<file path="src/rtl/fetch_pkg.sv">
// fetch_pkg: shared FSM encoding, reset address and instruction width for the fetch block
package fetch_pkg;
  typedef enum logic [1:0] {BOOT, RUN, HALTED} state_t;
  localparam logic [31:0] RESET_PC_DEF = 32'd100;
  localparam int INST_W = 32;
endpackage

</file>
<file path="src/rtl/fetch_buf.sv">
// fetch_buf: two-entry instruction FIFO holding {pc, inst} pairs between fetch and decode
module fetch_buf
  import fetch_pkg::*;
#(
  parameter int DEPTH = 2
) (
  input  logic              clk,
  input  logic              rst_n,
  input  logic              push,
  input  logic              pop,
  input  logic              flush,
  input  logic [31:0]       wpc,
  input  logic [INST_W-1:0] winst,
  output logic [1:0]        count,
  output logic              full,
  output logic [31:0]       head_pc,
  output logic [INST_W-1:0] head_inst
);
  logic [31:0] pcs [2];
  logic [INST_W-1:0] insts [2];
  logic wr, rd;
  assign full = count == 2'(DEPTH);
  assign head_pc = pcs[rd];
  assign head_inst = insts[rd];
  // entries are zeroed on reset so the head reads zero while reset is held
  always_ff @(posedge clk or negedge rst_n) begin
    if (!rst_n) begin
      count <= '0;
      wr <= 1'b0;
      rd <= 1'b0;
      pcs[0] <= '0;
      pcs[1] <= '0;
      insts[0] <= '0;
      insts[1] <= '0;
    end else if (flush) begin
      count <= '0;
      wr <= 1'b0;
      rd <= 1'b0;
    end else begin
      if (push) begin
        pcs[wr] <= wpc;
        insts[wr] <= winst;
        wr <= ~wr;
      end
      if (pop) rd <= ~rd;
      count <= count + 2'(push) - 2'(pop);
    end
  end
endmodule

</file>
<file path="src/rtl/fetch_ctrl.sv">
// fetch_ctrl: boot/run/halt fetch FSM, PC and fetch counter feeding a two-entry decode buffer
module fetch_ctrl
  import fetch_pkg::*;
#(
  parameter logic [31:0] RESET_PC = RESET_PC_DEF,
  parameter int BUF_DEPTH = 2
) (
  input  logic              clk,
  input  logic              rst_n,
  output logic [31:0]       im_pc,
  input  logic [INST_W-1:0] im_inst,
  input  logic              redirect_valid,
  input  logic [31:0]       redirect_pc,
  input  logic              halt,
  output logic              id_valid,
  input  logic              id_ready,
  output logic [INST_W-1:0] id_inst,
  output logic [31:0]       id_pc,
  output logic [15:0]       fetch_cnt
);
  state_t state;
  logic [31:0] pc;
  logic [1:0] count;
  logic full, push, pop, redir;
  assign redir = redirect_valid && state != BOOT;
  assign pop = id_valid && id_ready;
  assign push = state == RUN && !halt && !redirect_valid && (!full || pop);
  assign id_valid = count != 2'd0;
  assign im_pc = pc;
  fetch_buf #(.DEPTH(BUF_DEPTH)) u_buf (
    .clk(clk), .rst_n(rst_n), .push(push), .pop(pop), .flush(redir),
    .wpc(pc), .winst(im_inst), .count(count), .full(full),
    .head_pc(id_pc), .head_inst(id_inst)
  );
  // every state leaves on the halt level; redirect only moves the PC and flushes
  always_ff @(posedge clk or negedge rst_n) begin
    if (!rst_n) begin
      state <= BOOT;
      pc <= RESET_PC;
      fetch_cnt <= '0;
    end else begin
      state <= halt ? HALTED : RUN;
      pc <= redir ? (redirect_pc & ~32'd3) : push ? pc + 32'd4 : pc;
      fetch_cnt <= (push && fetch_cnt != 16'hFFFF) ? fetch_cnt + 16'd1 : fetch_cnt;
    end
  end
endmodule

</file>
<file path="config.mk">
export PLATFORM = asap7
export DESIGN_NAME = fetch_ctrl
export DESIGN_NICKNAME = d
export VERILOG_FILES = /design/src/rtl/fetch_pkg.sv /design/src/rtl/fetch_buf.sv /design/src/rtl/fetch_ctrl.sv
export SDC_FILE = /design/constraint.sdc
export NUM_CORES = 1
export LEC_CHECK = 0
export BUFFER_PORTS_ARGS = -buffer_cell BUFx4_ASAP7_75t_R
export CORE_ASPECT_RATIO = 0.5
export CORE_MARGIN = 2
export CORE_UTILIZATION = 42
export CORNER = TC
export CTS_BUF_LIST = BUFx8_ASAP7_75t_R
export DETAILED_ROUTE_END_ITERATION = 7
export PLACE_DENSITY = 0.72
export SETUP_SLACK_MARGIN = 5.0
export SLEW_MARGIN = 20
export SYNTH_ARGS = -nofsm -noshare
export SYNTH_HDL_FRONTEND = slang
export SYNTH_SLANG_ARGS = --single-unit
</file>
<file path="constraint.sdc">
# times in ps, capacitances in fF
create_clock -name clk -period 725 [get_ports clk]
set_clock_uncertainty 20 [all_clocks]
set_input_delay 0 -clock clk [delete_from_list [all_inputs] [get_ports clk]]
set_output_delay 0 -clock clk [all_outputs]
set_load 2 [all_outputs]
</file>
<file path="asap7_excerpts/config.mk">
# From asap7/config.mk (excerpt)
# The design's config.mk overrides what is set with ?=.
export DONT_USE_CELLS          = *x1p*_ASAP7* *xp*_ASAP7*
export DONT_USE_CELLS          += SDF* ICG*
export PLACE_DENSITY ?= 0.60
export MIN_ROUTING_LAYER       ?= M2
export MIN_CLK_ROUTING_LAYER   ?= M4
export MAX_ROUTING_LAYER       ?= M7
</file>
<file path="asap7_excerpts/tech.lef">
# From asap7/lef/asap7_tech_1x_201209.lef (excerpt)
LAYER M2
  TYPE ROUTING ;
  DIRECTION HORIZONTAL ;
  WIDTH 0.018 ;
  PITCH 0.045 0.036 ;
END M2
LAYER M3
  TYPE ROUTING ;
  DIRECTION VERTICAL ;
  PITCH 0.036 ;
  WIDTH 0.018 ;
END M3
LAYER M4
  TYPE ROUTING ;
  DIRECTION HORIZONTAL ;
  PITCH 0.048 ;
  WIDTH 0.024 ;
END M4
LAYER M5
  TYPE ROUTING ;
  DIRECTION VERTICAL ;
  PITCH 0.048 ;
  WIDTH 0.024 ;
END M5
LAYER M6
  TYPE ROUTING ;
  DIRECTION HORIZONTAL ;
  PITCH 0.064 ;
  WIDTH 0.032 ;
END M6
LAYER M7
  TYPE ROUTING ;
  DIRECTION VERTICAL ;
  PITCH 0.064 ;
  WIDTH 0.032 ;
  TYPE ROUTING ;
  DIRECTION VERTICAL ;
END M7
# From asap7/lef/asap7sc7p5t_28_R_1x_220121a.lef (excerpt)
SITE asap7sc7p5t
  CLASS CORE ;
  SIZE 0.054 BY 0.270 ;
END asap7sc7p5t
</file>
<file path="asap7_excerpts/setRC.tcl">
# From asap7/setRC.tcl (excerpt)
# kohm/um and fF/um, for estimates until the routed wires are extracted.
set_layer_rc -layer M2 -resistance 4.62311E-02 -capacitance 1.84542E-01
set_layer_rc -layer M3 -resistance 3.63251E-02 -capacitance 1.53955E-01
set_layer_rc -layer M4 -resistance 2.03083E-02 -capacitance 1.89434E-01
set_layer_rc -layer M5 -resistance 1.93005E-02 -capacitance 1.71593E-01
set_layer_rc -layer M6 -resistance 1.18619E-02 -capacitance 1.76146E-01
set_layer_rc -layer M7 -resistance 1.25311E-02 -capacitance 1.47030E-01
set_wire_rc -signal -resistance 3.23151E-02 -capacitance 1.73323E-01
set_wire_rc -clock -resistance 5.13971E-02 -capacitance 1.44549E-01
</file>
<file path="asap7_excerpts/cells.lib">
/* Parts of the Liberty data used for synthesis and timing (excerpt, values as in the source). It
   holds, for a selection of cell families, the type with the most instances after synthesis (run
   1). It also covers part of the worst setup path after synthesis (run 1). Some of that path's arcs
   have their delay table, with only the index points near the path's slews and loads. Of an arc's
   conditions, only those that set its delay on the path are kept. Units and nominal conditions, the
   same in each file, are given once. Everything else is left out. */
/* asap7/lib/NLDM/asap7sc7p5t_AO_RVT_TT_nldm_211120.lib.gz */
library (asap7sc7p5t_AO_RVT_TT_nldm_211120) {
  delay_model : table_lookup;
  capacitive_load_unit (1,ff);
  leakage_power_unit : "1pW";
  time_unit : "1ps";
  voltage_unit : "1V";
  input_threshold_pct_fall : 50;
  input_threshold_pct_rise : 50;
  nom_temperature : 25;
  nom_voltage : 0.7;
  output_threshold_pct_fall : 50;
  output_threshold_pct_rise : 50;
  slew_lower_threshold_pct_fall : 10;
  slew_lower_threshold_pct_rise : 10;
  slew_upper_threshold_pct_fall : 90;
  slew_upper_threshold_pct_rise : 90;
  operating_conditions (PVT_0P7V_25C) {
    process : 1;
    temperature : 25;
    voltage : 0.7;
  }
  lu_table_template (delay_template_7x7_x1) {
    variable_1 : input_net_transition;
    variable_2 : total_output_net_capacitance;
  }
  cell (AO222x2_ASAP7_75t_R) {
    area : 0.17496;
    pin (Y) {
      direction : output;
      function : "(A1 * A2) + (B1 * B2) + (C1 * C2)";
      timing () {
        related_pin : "B2";
        timing_sense : positive_unate;
        timing_type : combinational;
        when : "(A1 * !A2 * B1 * C1 * !C2)";
        cell_fall (delay_template_7x7_x1) {
          index_1 ("5, 10");
          index_2 ("1.44, 2.88, 5.76");
          values ( \
            "42.2949, 46.7368, 53.7021", \
            "43.6506, 48.0945, 55.0252" \
          );
        }
      }
    }
    pin (A1) {
      direction : input;
      capacitance : 0.547959;
    }
    pin (A2) {
      direction : input;
      capacitance : 0.514666;
    }
    pin (B1) {
      direction : input;
      capacitance : 0.544398;
    }
    pin (B2) {
      direction : input;
      capacitance : 0.499046;
    }
    pin (C1) {
      direction : input;
      capacitance : 0.589144;
    }
    pin (C2) {
      direction : input;
      capacitance : 0.545787;
    }
  }
}
/* asap7/lib/NLDM/asap7sc7p5t_INVBUF_RVT_TT_nldm_220122.lib.gz */
library (asap7sc7p5t_INVBUF_RVT_TT_nldm_211120) {
  lu_table_template (delay_template_7x7_x1) {
    variable_1 : input_net_transition;
    variable_2 : total_output_net_capacitance;
  }
  cell (BUFx3_ASAP7_75t_R) {
    area : 0.08748;
    pin (Y) {
      direction : output;
      function : "A";
      timing () {
        related_pin : "A";
        timing_sense : positive_unate;
        timing_type : combinational;
        cell_fall (delay_template_7x7_x1) {
          index_1 ("10, 20");
          index_2 ("1.44, 2.88, 5.76");
          values ( \
            "18.3329, 20.5664, 24.3236", \
            "22.0225, 24.2364, 27.9728" \
          );
        }
      }
    }
    pin (A) {
      direction : input;
      capacitance : 0.62959;
    }
  }
  cell (INVx1_ASAP7_75t_R) {
    area : 0.04374;
    leakage_power () {
      value : 51.1588;
    }
    pin (Y) {
      direction : output;
      function : "!A";
    }
    pin (A) {
      direction : input;
      capacitance : 0.619928;
    }
  }
}
/* asap7/lib/NLDM/asap7sc7p5t_OA_RVT_TT_nldm_211120.lib.gz */
library (asap7sc7p5t_OA_RVT_TT_nldm_211120) {
  cell (OA21x2_ASAP7_75t_R) {
    area : 0.10206;
    leakage_power () {
      value : 177.822;
    }
    pin (Y) {
      direction : output;
      function : "(A1 * B) + (A2 * B)";
    }
    pin (A1) {
      direction : input;
      capacitance : 0.554684;
    }
    pin (A2) {
      direction : input;
      capacitance : 0.584891;
    }
    pin (B) {
      direction : input;
      capacitance : 0.572654;
    }
  }
}
/* asap7/lib/NLDM/asap7sc7p5t_SEQ_RVT_TT_nldm_220123.lib */
library (asap7sc7p5t_SEQ_RVT_TT_nldm_220123) {
  lu_table_template (delay_template_7x7) {
    variable_1 : input_net_transition;
    variable_2 : total_output_net_capacitance;
  }
  cell (DFFASRHQNx1_ASAP7_75t_R) {
    area : 0.37908;
    leakage_power () {
      value : 288.555;
    }
    pin (QN) {
      direction : output;
      function : "IQN";
      timing () {
        related_pin : "CLK";
        timing_sense : non_unate;
        timing_type : rising_edge;
        cell_fall (delay_template_7x7) {
          index_1 ("5, 10");
          index_2 ("1.44, 2.88, 5.76");
          values ( \
            "58.133, 67.2161, 80.6453", \
            "59.8579, 68.9454, 82.3745" \
          );
        }
      }
    }
    pin (CLK) {
      direction : input;
      capacitance : 0.462899;
    }
    pin (D) {
      direction : input;
      capacitance : 0.561679;
    }
    pin (RESETN) {
      direction : input;
      capacitance : 0.73979;
    }
    pin (SETN) {
      direction : input;
      capacitance : 1.07945;
    }
    ff (IQN,IQNN) {
      clear : "!SETN";
      clocked_on : "CLK";
      next_state : "!D";
      preset : "!RESETN";
    }
  }
}
/* asap7/lib/NLDM/asap7sc7p5t_SIMPLE_RVT_TT_nldm_211120.lib.gz */
library (asap7sc7p5t_SIMPLE_RVT_TT_nldm_211120) {
  lu_table_template (delay_template_7x7_x1) {
    variable_1 : input_net_transition;
    variable_2 : total_output_net_capacitance;
  }
  cell (AND2x2_ASAP7_75t_R) {
    area : 0.08748;
    pin (Y) {
      direction : output;
      function : "(A * B)";
      timing () {
        related_pin : "B";
        timing_sense : positive_unate;
        timing_type : combinational;
        cell_fall (delay_template_7x7_x1) {
          index_1 ("20, 40");
          index_2 ("1.44, 2.88");
          values ( \
            "24.3725, 27.4639", \
            "30.8326, 34.0313" \
          );
        }
      }
    }
    pin (A) {
      direction : input;
      capacitance : 0.483326;
    }
    pin (B) {
      direction : input;
      capacitance : 0.526322;
    }
  }
  cell (NAND2x1_ASAP7_75t_R) {
    area : 0.08748;
    leakage_power () {
      value : 91.2355;
    }
    pin (Y) {
      direction : output;
      function : "(!A) + (!B)";
    }
    pin (A) {
      direction : input;
      capacitance : 0.990183;
    }
    pin (B) {
      direction : input;
      capacitance : 0.990331;
    }
  }
  cell (OR5x1_ASAP7_75t_R) {
    area : 0.11664;
    pin (Y) {
      direction : output;
      function : "(A) + (B) + (C) + (D) + (E)";
      timing () {
        related_pin : "B";
        timing_sense : positive_unate;
        timing_type : combinational;
        cell_fall (delay_template_7x7_x1) {
          index_1 ("40, 80");
          index_2 ("0.72, 1.44");
          values ( \
            "47.8563, 52.3407", \
            "55.5851, 60.2643" \
          );
        }
      }
      timing () {
        related_pin : "D";
        timing_sense : positive_unate;
        timing_type : combinational;
        cell_fall (delay_template_7x7_x1) {
          index_1 ("10, 20");
          index_2 ("0.72, 1.44, 2.88");
          values ( \
            "45.8259, 50.3696, 57.6235", \
            "47.8468, 52.3726, 59.6515" \
          );
        }
      }
    }
    pin (A) {
      direction : input;
      capacitance : 0.516661;
    }
    pin (B) {
      direction : input;
      capacitance : 0.469667;
    }
    pin (C) {
      direction : input;
      capacitance : 0.468006;
    }
    pin (D) {
      direction : input;
      capacitance : 0.468636;
    }
    pin (E) {
      direction : input;
      capacitance : 0.505944;
    }
  }
}
</file>
Use of the excerpt's cells after synthesis (run 1) --
Instances and area:
- DFFASRHQNx1 | count 176, total area 66.718 um^2
- OA21x2 | count 163, total area 16.636 um^2
- NAND2x1 | count 160, total area 13.997 um^2
- INVx1 | count 124, total area 5.424 um^2
- AND2x2 | count 42, total area 3.674 um^2
- OR5x1 | count 10, total area 1.166 um^2
- AO222x2 | count 2, total area 0.350 um^2
- BUFx3 | count 2, total area 0.175 um^2
- types not in the excerpt (24) | count 268, total area 26.040 um^2
- all cells | count 947, total area 134.180 um^2

Cell delays on the worst setup path before layout (run 1) --
No wires, ideal clock.
Start of the path: path kind reg-to-reg, launch clock arrival 0.0 ps
Arcs:
- DFFASRHQNx1 | arc CLK -> QN, edges rise -> fall, slew at the input 0.0 ps, fanout 6, load 4.07 fF, arc delay 71.0 ps, output arrival 71.0 ps
- OR5x1 | arc B -> Y, edges fall -> fall, slew at the input 45.7 ps, fanout 1, load 0.63 fF, arc delay 48.4 ps, output arrival 119.4 ps
- BUFx3 | arc A -> Y, edges fall -> fall, slew at the input 15.7 ps, fanout 8, load 4.80 fF, arc delay 25.2 ps, output arrival 144.6 ps
- OR5x1 | arc D -> Y, edges fall -> fall, slew at the input 15.5 ps, fanout 2, load 1.76 fF, arc delay 53.1 ps, output arrival 197.7 ps
- OR3x1 | arc B -> Y, edges fall -> fall, slew at the input 24.1 ps, fanout 5, load 3.60 fF, arc delay 44.0 ps, output arrival 241.7 ps
- AND2x2 | arc B -> Y, edges fall -> fall, slew at the input 30.8 ps, fanout 1, load 0.50 fF, arc delay 25.8 ps, output arrival 267.5 ps
- AO222x2 | arc B2 -> Y, edges fall -> fall, slew at the input 7.4 ps, fanout 1, load 0.56 fF, arc delay 40.2 ps, output arrival 307.7 ps
End of the path: arrival 307.7 ps, required time 696.5 ps, setup slack 388.8 ps

==> results of run 1 <==
worst min-delay path: stages:
cell	delay (ps)
BUFx2	15
BUFx4	24
BUFx2	18
AO222x2	28
BUFx2	19
synth_stat cells, drive strengths merged, types with 4 or more instances:
master,count,area (µm²)
AO32,10,1.17
OA211,4,0.467
INV,124,5.42
NAND2,160,14.0
AO21,64,5.60
AO221,7,1.02
AND2,42,3.67
OR2,9,0.787
DFFASRHQN,176,66.7
OA21,163,16.6
OR3,23,2.01
AO22,5,0.656
AND4,4,0.408
AND3,11,0.962
XNOR2,18,2.89
NOR2,11,0.962
BUF,65,4.84
OR5,10,1.17
OR4,23,2.35
flip-flops by register name (all words and copies together) (netlist names):
register and flops:
u_buf.rd 1, state 2, im_pc 30, fetch_cnt 16, u_buf.wr 1, u_buf.pcs 60, u_buf.insts 64, u_buf.count 2
kinds of logic (layout without fill, tap and decap cells):
logic type,Yosys count,after routing
flops,176,176
simple gates,297,297
other cells,2,180
compound gates,265,265
xor+xnor,18,18
buf+inv,189,579
area by class of cell:
type,instances,area share [%]
clock buffers,20,1.91
flip-flops and latches,176,36.5
clock inverters,10,0.518
multi-input cells,580,31.2
repair buffers,425,20.8
tie cells,180,4.30
well taps,116,1.85
inverters,124,2.97
repair_timing:
item	in CTS	in global routing
hold buffers	241	0
hold endpoints to repair	179	0
setup endpoints to repair	0	0
where the power goes:
| group | total [mW] | internal [mW] | switching (mW) |
|---|---|---|---|
| Sequential | 0.347 | 0.303 | 0.0434 |
| Combinational | 0.310 | 0.183 | 0.126 |
| Clock | 0.201 | 0.0984 | 0.103 |
how the worst max path moves through the flow:
stage | slack (ps) | from | to
detailed placement | 282 | state[0] | u_buf.insts[25]
CTS | 277 | state[0] | u_buf.insts[19]
global route | 257 | state[0] | u_buf.insts[11]
floorplan | 389 | im_pc[3] | im_pc[23]
finish | 270 | state[0] | u_buf.insts[11]
global placement | 284 | state[0] | u_buf.insts[25]
routing by layer:
| layer | routed length [µm] | GRT usage (%) | vias up |
|---|---|---|---|
| M7 | 0 | 0 | - |
| M6 | 0 | 0 | 0 |
| M5 | 159 | 2.67 | 0 |
| M4 | 253 | 1.91 | 187 |
| M3 | 1840 | 18.9 | 692 |
| M2 | 1050 | 15.9 | 5972 |
| M1 | - | - | 4039 |
==> results.cfg, run 1 <==
[cells_and_area]
register_area_um2 = 66.7
final_area_um2 = 183
multiInputGateArea_um2 = 57.1
final_common_cell = BUFx2
drive_gt1_share_pct = 45.9
fin_cells = 1631
final_util_pct = 58.4
final_nets = 1573
antenna_cells = 0
fill_cells = 1547
syn2layout_area_growth_pct = 36.3
most-common-layout-cells = BUFx2 (240), DFFASRHQNx1 (176), TIEHIx1 (176), BUFx4 (174), OA21x2 (163)

[drt]
wl_per_cell_um = 2.02
dr.pass1.iters = 4
viasPerCell = 6.68
drt_iter0_drc = 224
vias = 10900
routed_wl_um = 3300
drc = 0
ant_nets = 0

[worst_hold_path]
min_to = im_pc[23]
hp-start = redirect_pc[23]
hp-class = primary input to flop
holdPathStages = 5

[global_route]
overflow = 0
grt_first_pass_wirelength_um = 5210
grt_pass1_vias = 10400
grt_max_degree = 125
grt_usage_pct = 8.16

[clock_network]
htree_num_levels = 4
cts_buffers = 17
clk_latency_ps = 66
cts_buffer_depth = 2
cts.sinks = 176
cts_tree = built
cts_root_buf = BUFx8
clk_pin_slew_worst_paths_ps = 18
cts_setup_buffers = 0

[placed_design]
portBuffers = 175
dp_cells = 1356
place_area_um2 = 159
post-dp-hpwl_um = 2190
preCtsSetupSlack_ps = 282
globalplace.congestion = 0.559

[setup_path]
path_depth = 6
r2r_slack_ps = 270
ff2ff_path_depth = 6
critPathKind = flop to flop
r2r_end = u_buf.insts[11]
cpMaxStageDelayCell = AND3x1
crit_required_ps = 751
worst_path_largest_cell_delay_ps = 107
critPathCaptureType = flop
crit_path_start_kind = flop
r2r_start = state[0]
cp.arrival_ps = 481
cp_max_fo = 72
path_buf_inv = 2
path_delay_family = simple AND/OR/NAND/NOR gates
crit_chain = INVx1 -> AND4x1 -> AND3x1 -> BUFx6f -> AND2x2 -> AO21x1

[synth]
syn_area_um2 = 134
async_flop_share_pct = 100
synth_compound_area_share_pct = 20.4
synth_cell_types = 32
synthCells = 947
syn_avg_cell_area_um2 = 0.142
synthFlopType = DFFASRHQNx1
yosysWarningCount = 1
synthAdderAreaFrac_pct = 0
yosys.area_share.simple_pct = 20.0
post_synth_xor_area_fraction_pct = 2.15
ys_seq_area_share_pct = 49.7
synth_comb_area_leader = compound AO/OA/AOI/OAI gates
ys_seq_elements = 176

[sta]
fin_ws_ps = 270
hold_viol = 0
min_period_ps = 455
hold_slack_ps = 4.39
maxSlewViolCount = 0
fmax_mhz = 2200
post-route-period-util_pct = 62.8
tightest_slew_ps = 210
slew_headroom_pct = 34.4
rsz0062_at_grt = false
finalSetupViolCount = 0
tns_ps = 0

[power_and_ir_drop]
power_leakage_nw = 140
power.total_uw = 858
power.density_nw_per_um2 = 4690
vdd_drop_max_mv = 1.27

[floorplan]
die-area_um2 = 487
die_h_um = 16.6
start_util_pct = 42.8
rows = 46
core_area_um2 = 313
io_pins = 182
die_width_um = 29.3

[outcome]
status = finished clean

[run]
drv_cap = 0
No activity file was read; power rests on OpenSTA's default activity.
==> inputs of run 2 (changes only) <==
PLACE_DENSITY = 0.74   (was 0.72)
clock period = 400 ps   (was 725 ps; I/O delays follow)
==> results.cfg, run 2 (same netlist as run 1, synthesis figures left out) <==
[outcome]
status = finished clean

[drt]
wl_m3_um = 1860
wl_per_cell_um = 2.07
routedLengthm2_um = 1090
vias = 10900
drc = 0
viasPerCell = 6.62
routed_wl_um = 3420
drt_iter0_drc = 181
dr.pass1.iters = 4
dr_wl_m4_um = 317
ant_nets = 0

[floorplan]
core_area_um2 = 313
die_h_um = 16.6
die-area_um2 = 487
start_util_pct = 42.8
io_pins = 182
rows = 46
die_width_um = 29.3

[setup_path]
crit_required_ps = 428
cp_max_fo = 62
crit_path_start_kind = flop
critPathCaptureType = flop
critPathKind = flop to flop
cp.arrival_ps = 417

[cells_and_area]
multiInputGateArea_um2 = 57.1
drive_gt1_share_pct = 46.3
most-common-layout-cells = BUFx2 (245), DFFASRHQNx1 (176), TIEHIx1 (176), BUFx4 (174), OA21x2 (163)
final_util_pct = 58.3
final_nets = 1592
register_area_um2 = 66.7
largest_register_ffs = 64
fin_cells = 1648
syn2layout_area_growth_pct = 36.1
regMostFlops = u_buf.insts
final_common_cell = BUFx2
fill_cells = 1555
antenna_cells = 0

[clock_network]
cts_buffer_depth = 2
cts_tree = built
cts.sinks = 176
cts_buffers = 17
clk_latency_ps = 65
cts_root_buf = BUFx8
cts_setup_buffers = 0
htree_num_levels = 4
clk_pin_slew_worst_paths_ps = 17

[run]
drv_cap = 0

[power_and_ir_drop]
power.total_mw = 1.54
vdd_drop_max_mv = 2.81
power_leakage_nw = 138
power.density_nw_per_um2 = 8410

[sta]
tns_ps = 0
finalSetupViolCount = 0
tightest_slew_ps = 228
post-route-period-util_pct = 97.2
fin_ws_ps = 11.3
maxSlewViolCount = 0
hold_viol = 0
fmax_mhz = 2570
min_period_ps = 389
rsz0062_at_grt = false
slew_headroom_pct = 28.7

[placed_design]
post-dp-hpwl_um = 2280
portBuffers = 175
preCtsSetupSlack_ps = 41.1
globalplace.congestion = 0.558
dp_cells = 1374

[global_route]
grt_usage_pct = 8.46
grt_pass1_vias = 10600
grt_max_degree = 79
overflow = 0
grt_first_pass_wirelength_um = 5390

[worst_hold_path]
hp-class = primary input to flop
run 2: cell types whose count changed in the layout (fill, tap and decap cells not counted), moves of 2 or more:
cell	before	now
BUFx2	240	245
BUFx24	4	0
BUFx3	1	17
BUFx8	21	19
INVx1	124	127
INVx3	5	3
run 2: repair_timing:
item | 4_1_cts | 5_1_grt
hold endpoints to repair | 178 | 0
hold buffers | 246 | 0
endpoints found under the setup margin | 0 | 14
run 2: path summary, 6_finish.rpt:
path,start,to,slack (ps),depth (start not counted)
max,state[1],u_buf.insts[51],11,7
min,redirect_pc[22],im_pc[22],4,5
max reg2reg,state[1],u_buf.insts[51],11,7
min reg2reg,u_buf.insts[6],u_buf.insts[6],50,2
max in group asynchronous,rst_n,u_buf.insts[11],209,8
min in group asynchronous,rst_n,u_buf.insts[12],16,7
run 2: final cells by class:
type,instances,area share [%]
timing repair buffer,444,21.0
multi-input combinational,580,31.3
tie,180,4.31
inverter,124,2.97
clock buffer,18,1.72
tap,116,1.85
sequential,176,36.5
clock inverter,10,0.343
run 2: where the power goes:
part / total (mW) / leakage [nW] / switching (mW) / internal [mW]
clock: 0.341 / 4.89 / 0.182 / 0.160
sequential: 0.625 / 30.1 / 0.0748 / 0.550
combinational: 0.569 / 103 / 0.235 / 0.333
run 2: per-layer routing:
layer  global-route usage [%]  up-vias  part of all wire, %
M1                          -     4075                    -
M2                       16.9     5944                   32
M3                       19.0      704                   55
M4                       2.44      177                  9.3
M5                       2.47        2                  4.3
M6                          0        0                    0
M7                          0        -                    0
run 2: metrics by stage:
stage	instance area [µm²]	hold slack, ps
after floorplan	142	-46.7
final	183	4.06
after detailed placement	161	-5.33
after global placement	161	-5.56
after CTS	183	0.638
after global routing	183	0.920
run 2: worst max-delay path: stages (launching register included):
cell,delay [ps]
DFFASRHQNx1,66
INVx1,17
OR4x1,58
OR3x1,50
BUFx6f,36
NAND2x1,33
OA21x2,28
BUFx2,20
